### src/rtl/string_printer_q.sv
// string_printer_q: streams a ROM string byte by byte to uart_tx, with a one-deep request buffer and abort.
// Define PRINTER_CRLF_EN to append CR LF after every string (including empty ones).
//
// state  | meaning
// IDLE   | waiting for a buffered request
// SETUP  | latch clamped length, point ROM at byte 0
// FETCH  | one cycle of ROM read latency
// SEND   | launch a string byte to uart_tx
// WAIT   | byte in flight, waiting for tx_done
// TAIL   | launch CR or LF (PRINTER_CRLF_EN only)
// FINISH | pulse done / aborted
module string_printer_q #(
    parameter int ID_W = 2,
    parameter int MAX_LEN = 32,
    localparam int LEN_W = $clog2(MAX_LEN + 1),
    localparam int ADDR_W = $clog2(MAX_LEN)
) (
    input  logic              clk,
    input  logic              rst_n,
    input  logic              req_valid,
    output logic              req_ready,
    input  logic [ID_W-1:0]   req_id,
    input  logic              abort,
    output logic [ID_W-1:0]   rom_id,
    output logic [ADDR_W-1:0] rom_addr,
    input  logic [LEN_W-1:0]  rom_len,
    input  logic [7:0]        rom_data,
    output logic [7:0]        tx_data,
    output logic              tx_start,
    input  logic              tx_done,
    output logic              busy,
    output logic              done,
    output logic              aborted
);

    typedef enum logic [2:0] {
        IDLE,
        SETUP,
        FETCH,
        SEND,
        WAIT,
        FINISH
`ifdef PRINTER_CRLF_EN
        , TAIL
`endif
    } state_t;

    state_t              state, state_n;
    logic                pend_valid, pend_valid_n;
    logic [ID_W-1:0]     pend_id, pend_id_n;
    logic [ID_W-1:0]     rom_id_n;
    logic [ADDR_W-1:0]   rom_addr_n;
    logic [ADDR_W-1:0]   idx, idx_n;
    logic [LEN_W-1:0]    len, len_n;
    logic [7:0]          tx_data_n;
    logic                tx_start_n, done_n, aborted_n;
    logic                abrt, abrt_n;
`ifdef PRINTER_CRLF_EN
    logic                in_tail, in_tail_n;
    logic                tail_lf, tail_lf_n;
`endif

    logic                accept, pop, last_byte;
    logic [LEN_W-1:0]    len_clamped;

    assign req_ready   = !pend_valid && !abort;
    assign accept      = req_valid && req_ready;
    assign pop         = (state == IDLE) && pend_valid && !abort;
    assign busy        = (state != IDLE);
    assign len_clamped = (rom_len > LEN_W'(MAX_LEN)) ? LEN_W'(MAX_LEN) : rom_len;
    assign last_byte   = (LEN_W'(idx) == len - LEN_W'(1));

    always_ff @(posedge clk) begin
        if (!rst_n) begin
            state      <= IDLE;
            pend_valid <= 1'b0;
            pend_id    <= '0;
            rom_id     <= '0;
            rom_addr   <= '0;
            idx        <= '0;
            len        <= '0;
            tx_data    <= '0;
            tx_start   <= 1'b0;
            done       <= 1'b0;
            aborted    <= 1'b0;
            abrt       <= 1'b0;
`ifdef PRINTER_CRLF_EN
            in_tail    <= 1'b0;
            tail_lf    <= 1'b0;
`endif
        end else begin
            state      <= state_n;
            pend_valid <= pend_valid_n;
            pend_id    <= pend_id_n;
            rom_id     <= rom_id_n;
            rom_addr   <= rom_addr_n;
            idx        <= idx_n;
            len        <= len_n;
            tx_data    <= tx_data_n;
            tx_start   <= tx_start_n;
            done       <= done_n;
            aborted    <= aborted_n;
            abrt       <= abrt_n;
`ifdef PRINTER_CRLF_EN
            in_tail    <= in_tail_n;
            tail_lf    <= tail_lf_n;
`endif
        end
    end

    always_comb begin
        state_n      = state;
        pend_valid_n = pend_valid;
        pend_id_n    = pend_id;
        rom_id_n     = rom_id;
        rom_addr_n   = rom_addr;
        idx_n        = idx;
        len_n        = len;
        tx_data_n    = tx_data;
        tx_start_n   = 1'b0;
        done_n       = 1'b0;
        aborted_n    = 1'b0;
        abrt_n       = abrt;
`ifdef PRINTER_CRLF_EN
        in_tail_n    = in_tail;
        tail_lf_n    = tail_lf;
`endif

        // abort wins over everything in the buffer; pop and accept cannot overlap since accept needs it empty
        if (abort) begin
            pend_valid_n = 1'b0;
        end else begin
            if (pop) pend_valid_n = 1'b0;
            if (accept) begin
                pend_valid_n = 1'b1;
                pend_id_n    = req_id;
            end
        end

        case (state)
            IDLE: begin
                if (pop) begin
                    rom_id_n = pend_id;
                    state_n  = SETUP;
                end
            end
            SETUP: begin
                len_n      = len_clamped;
                idx_n      = '0;
                rom_addr_n = '0;
                if (abort) begin
                    abrt_n  = 1'b1;
                    state_n = FINISH;
                end else if (len_clamped == '0) begin
`ifdef PRINTER_CRLF_EN
                    state_n = TAIL;
`else
                    state_n = FINISH;
`endif
                end else begin
                    state_n = FETCH;
                end
            end
            FETCH: begin
                if (abort) begin
                    abrt_n  = 1'b1;
                    state_n = FINISH;
                end else begin
                    state_n = SEND;
                end
            end
            SEND: begin
                if (abort) begin
                    abrt_n  = 1'b1;
                    state_n = FINISH;
                end else begin
                    tx_data_n  = rom_data;
                    tx_start_n = 1'b1;
                    state_n    = WAIT;
                end
            end
            WAIT: begin
                // abort is a level that may drop before tx_done, so it is remembered in abrt
                if (abort) abrt_n = 1'b1;
                if (tx_done) begin
                    if (abrt || abort) begin
                        state_n = FINISH;
`ifdef PRINTER_CRLF_EN
                    end else if (in_tail) begin
                        if (tail_lf) begin
                            state_n = FINISH;
                        end else begin
                            tail_lf_n = 1'b1;
                            state_n   = TAIL;
                        end
`endif
                    end else if (last_byte) begin
`ifdef PRINTER_CRLF_EN
                        state_n = TAIL;
`else
                        state_n = FINISH;
`endif
                    end else begin
                        idx_n      = idx + ADDR_W'(1);
                        rom_addr_n = idx + ADDR_W'(1);
                        state_n    = FETCH;
                    end
                end
            end
`ifdef PRINTER_CRLF_EN
            TAIL: begin
                if (abort) begin
                    abrt_n  = 1'b1;
                    state_n = FINISH;
                end else begin
                    tx_data_n  = tail_lf ? 8'h0A : 8'h0D;
                    tx_start_n = 1'b1;
                    in_tail_n  = 1'b1;
                    state_n    = WAIT;
                end
            end
`endif
            FINISH: begin
                done_n    = 1'b1;
                aborted_n = abrt;
                abrt_n    = 1'b0;
`ifdef PRINTER_CRLF_EN
                in_tail_n = 1'b0;
                tail_lf_n = 1'b0;
`endif
                state_n   = IDLE;
            end
            default: state_n = IDLE;
        endcase
    end

endmodule

### config.mk
export PLATFORM = ihp-sg13g2
export DESIGN_NAME = string_printer_q
export DESIGN_NICKNAME = d
export VERILOG_FILES = /design/src/rtl/string_printer_q.sv
export SDC_FILE = /design/constraint.sdc
export NUM_CORES = 1
export LEC_CHECK = 0
export BUFFER_PORTS_ARGS = -buffer_cell sg13g2_buf_2
export CELL_PAD_IN_SITES_DETAIL_PLACEMENT = 2
export CELL_PAD_IN_SITES_GLOBAL_PLACEMENT = 2
export CORE_ASPECT_RATIO = 1.1
export CORE_MARGIN = 24
export CORE_UTILIZATION = 37
export DETAILED_ROUTE_END_ITERATION = 10
export PLACE_DENSITY_LB_ADDON = 0.1
export SLEW_MARGIN = 5
export SYNTH_ARGS = -nofsm -noshare
export SYNTH_HDL_FRONTEND = slang
export SYNTH_SLANG_ARGS = --single-unit
### constraint.sdc
create_clock -name clk -period 2.8 [get_ports clk]
set_input_delay 0.42 -clock clk [delete_from_list [all_inputs] [get_ports clk]]
set_output_delay 0.42 -clock clk [all_outputs]
set_load 0.03 [all_outputs]
==> impl_metrics.tcl <==
set metrics [dict create \
    clockRootBuffer "buf_4" \
    place_area_um2 3796 \
    port-buffer-count 40 \
    synth_compound_area_frac 0.1686 \
    cp_top_family "buffers and inverters" \
    yosys.area_share.simple 0.3084 \
    period_needed_ns 1.563 \
    synth.cell_area_um2 3195 \
    hold_buffers 0 \
    num-nets-final 317 \
    max_freq_mhz 639.7 \
    drv_cap 0 \
    fillerInstances 601 \
    ctsResizeCount 0 \
    cts_tree "done" \
    diodes 0 \
    dp_hpwl_mm 6.195 \
    die_x_um 136.6 \
    period_share 0.5583 \
    grt_max_degree 9 \
    rrSetupSlack_ns 1.38 \
    grt_pass1_wl_mm 12.43 \
    route.detailed.drc 0 \
    r2r_start "len[1]" \
    p_total_uw 886.9 \
    vias_per_cell 5.678 \
    crit_type "reg2out" \
    gp_congestion 0.5050 \
    hold_end "tx_data[4]" \
    drt_iter0_markers 123 \
    syn_inst 212 \
    yosys_warnings 1 \
    num_vias 1675 \
    synth_comb_area_leader "simple AND/OR/NAND/NOR gates" \
    cp-start-kind "register" \
    clock-sinks 31 \
    antenna_found_initial 0 \
    finalMaxSlewViolations 0 \
    max_slew_margin 0.8673 \
    outcome "completed" \
    clk_latency_ns 0.23 \
    dr.pass1.iters 4 \
    reg2reg_depth 6 \
    cts_buffer_depth 2 \
    synth_ff_type "dfrbpq_1" \
    leakage_uw 0.2739 \
    powerDensity_nw_per_um2 225.6 \
    skew_ns 0.009251 \
    initial_core_util 0.3828 \
    worst_pin_slew_ns 0.3327 \
    arrival_ns 1.14 \
    dieHeight_um 145.5 \
    dieArea_um2 19870 \
    worstSetupEndpointType "primary output" \
    clkTransAtPathRegs_ns 0.04 \
    final_area_um2 3932 \
    hold_viol 0 \
    wl_per_cell_um 26.04 \
    crit_chain "buf_1, nor3_1, inv_1, buf_2" \
    place_ws_ns 1.371 \
    final_cell_mix "buf_2 (40), dfrbpq_1 (31), tiehi (31), a21oi_1 (29), nand2_1 (24)" \
    antenna_left 0 \
    critPathBufInv 3 \
    h-tree-depth 3 \
    drive_gt1_frac 0.1966 \
    numCtsBuffers 9 \
    utilization 0.4711 \
    fp.coreArea_um2 8346 \
    grt_pass1_vias 1923 \
    synthMuxAreaShare 0 \
    num_io_pins 41 \
    wirelength_mm 7.683 \
    synth-seq-cells 31 \
    nWellTaps 0 \
    crit_fanout 8 \
    finalSetupViolCount 0 \
    rows 25 \
    irDropWorstVdd_v 0.002043 \
    ys_seq_area_frac 0.4753 \
    cp_slowest_cell "nor3_1" \
    avgSynthCellArea_um2 15.07 \
    fin_tns_setup_ns 0 \
    grt_overflow 0 \
    synth.distinct_cells 30 \
    synth-xor-area-share 0.004543 \
    synthToLayoutAreaGrowth_pct 23.05 \
    fin_ws_ns 1.237 \
    cpPeakStageDelay_ns 0.31 \
    track_usage 0.05655 \
    cts_setup_buffers 0 \
    drv_fanout 0 \
    reg2reg_to "state[0]" \
    required_ns 2.38 \
    hold_class "reg2reg" \
    worstHoldStart "tx_data[4]" \
    rsz0062_at_grt "false" \
    hold_depth 2 \
    final_common_cell "buf_2" \
]
## kinds of logic (layout without fill, tap and decap cells)
logic type | Yosys count | in the layout
buf+inv | 20 | 73
other cells | 1 | 31
compound gates | 56 | 56
flops | 31 | 31
xor+xnor | 1 | 1
simple gates | 103 | 103
## worst min-delay path, cell delays in order (launching register included)
cell and delay [ns]:
dfrbpq_1 0.18, nand2b_1 0.04, a21oi_1 0.05
## routing by layer
layer / vias to the layer above / global-route usage / routed length (µm)
Metal3: 11 / 0.08810 / 3349
Metal5: - / 0 / 0
Metal2: 759 / 0.1431 / 4270
Metal1: 905 / - / -
Metal4: 0 / 0 / 64
## worst max-delay path by stage
stage                        start          to  slack (ns)  depth (start not counted)
final                     state[0]        busy        1.24                          4
after global routing      state[0]        busy        1.11                          4
after CTS                 state[0]        busy        1.22                          4
after detailed placement     abort  tx_data[5]        1.37                          7
after global placement       abort  tx_data[5]        1.40                          7
after floorplan             idx[0]    state[0]        1.48                          6
## flip-flops by register name, summed over array words and instances (netlist names)
name	flops
tx_data	8
len	6
idx	5
state	3
pend_id	2
rom_id	2
aborted	1
abrt	1
done	1
pend_valid	1
tx_start	1
## where the power goes
part | internal, µW | total (µW) | switching, µW
clock | 118 | 232 | 113
sequential | 604 | 607 | 2.63
combinational | 17.7 | 48.3 | 30.5
total | 740 | 887 | 147
## per-stage QoR
step | hold slack [ns] | cells
detailed placement | 0.2954 | 285
CTS | 0.3072 | 295
floorplan | 0.2778 | 242
global placement | 0.2918 | 285
finish | 0.3030 | 295
global route | 0.3085 | 295
## synth_stat cells (all sizes together) (4+ instances only)
master | n | share of area
a21o | 4 | 0.016
a21oi | 29 | 0.082
and2 | 4 | 0.011
buf | 11 | 0.026
dfrbpq | 31 | 0.48
inv | 9 | 0.015
nand2 | 24 | 0.055
nand2b | 11 | 0.031
nand3 | 6 | 0.017
nand3b | 8 | 0.032
nor2 | 15 | 0.035
nor2b | 5 | 0.014
nor3 | 14 | 0.042
nor4 | 5 | 0.027
o21ai | 18 | 0.051
## final cells by class
class / count / area [µm²] / share of cell area
Clock buffer: 9 / 130.6 / 0.03323
Clock inverter: 1 / 5.443 / 0.001384
Inverter: 9 / 48.99 / 0.01246
Multi-Input combinational cell: 160 / 1539 / 0.3913
Sequential cell: 31 / 1519 / 0.3862
Tie cell: 31 / 225.0 / 0.05722
Timing Repair Buffer: 54 / 464.5 / 0.1181
Note: power is estimated with default switching activity, not from simulation.
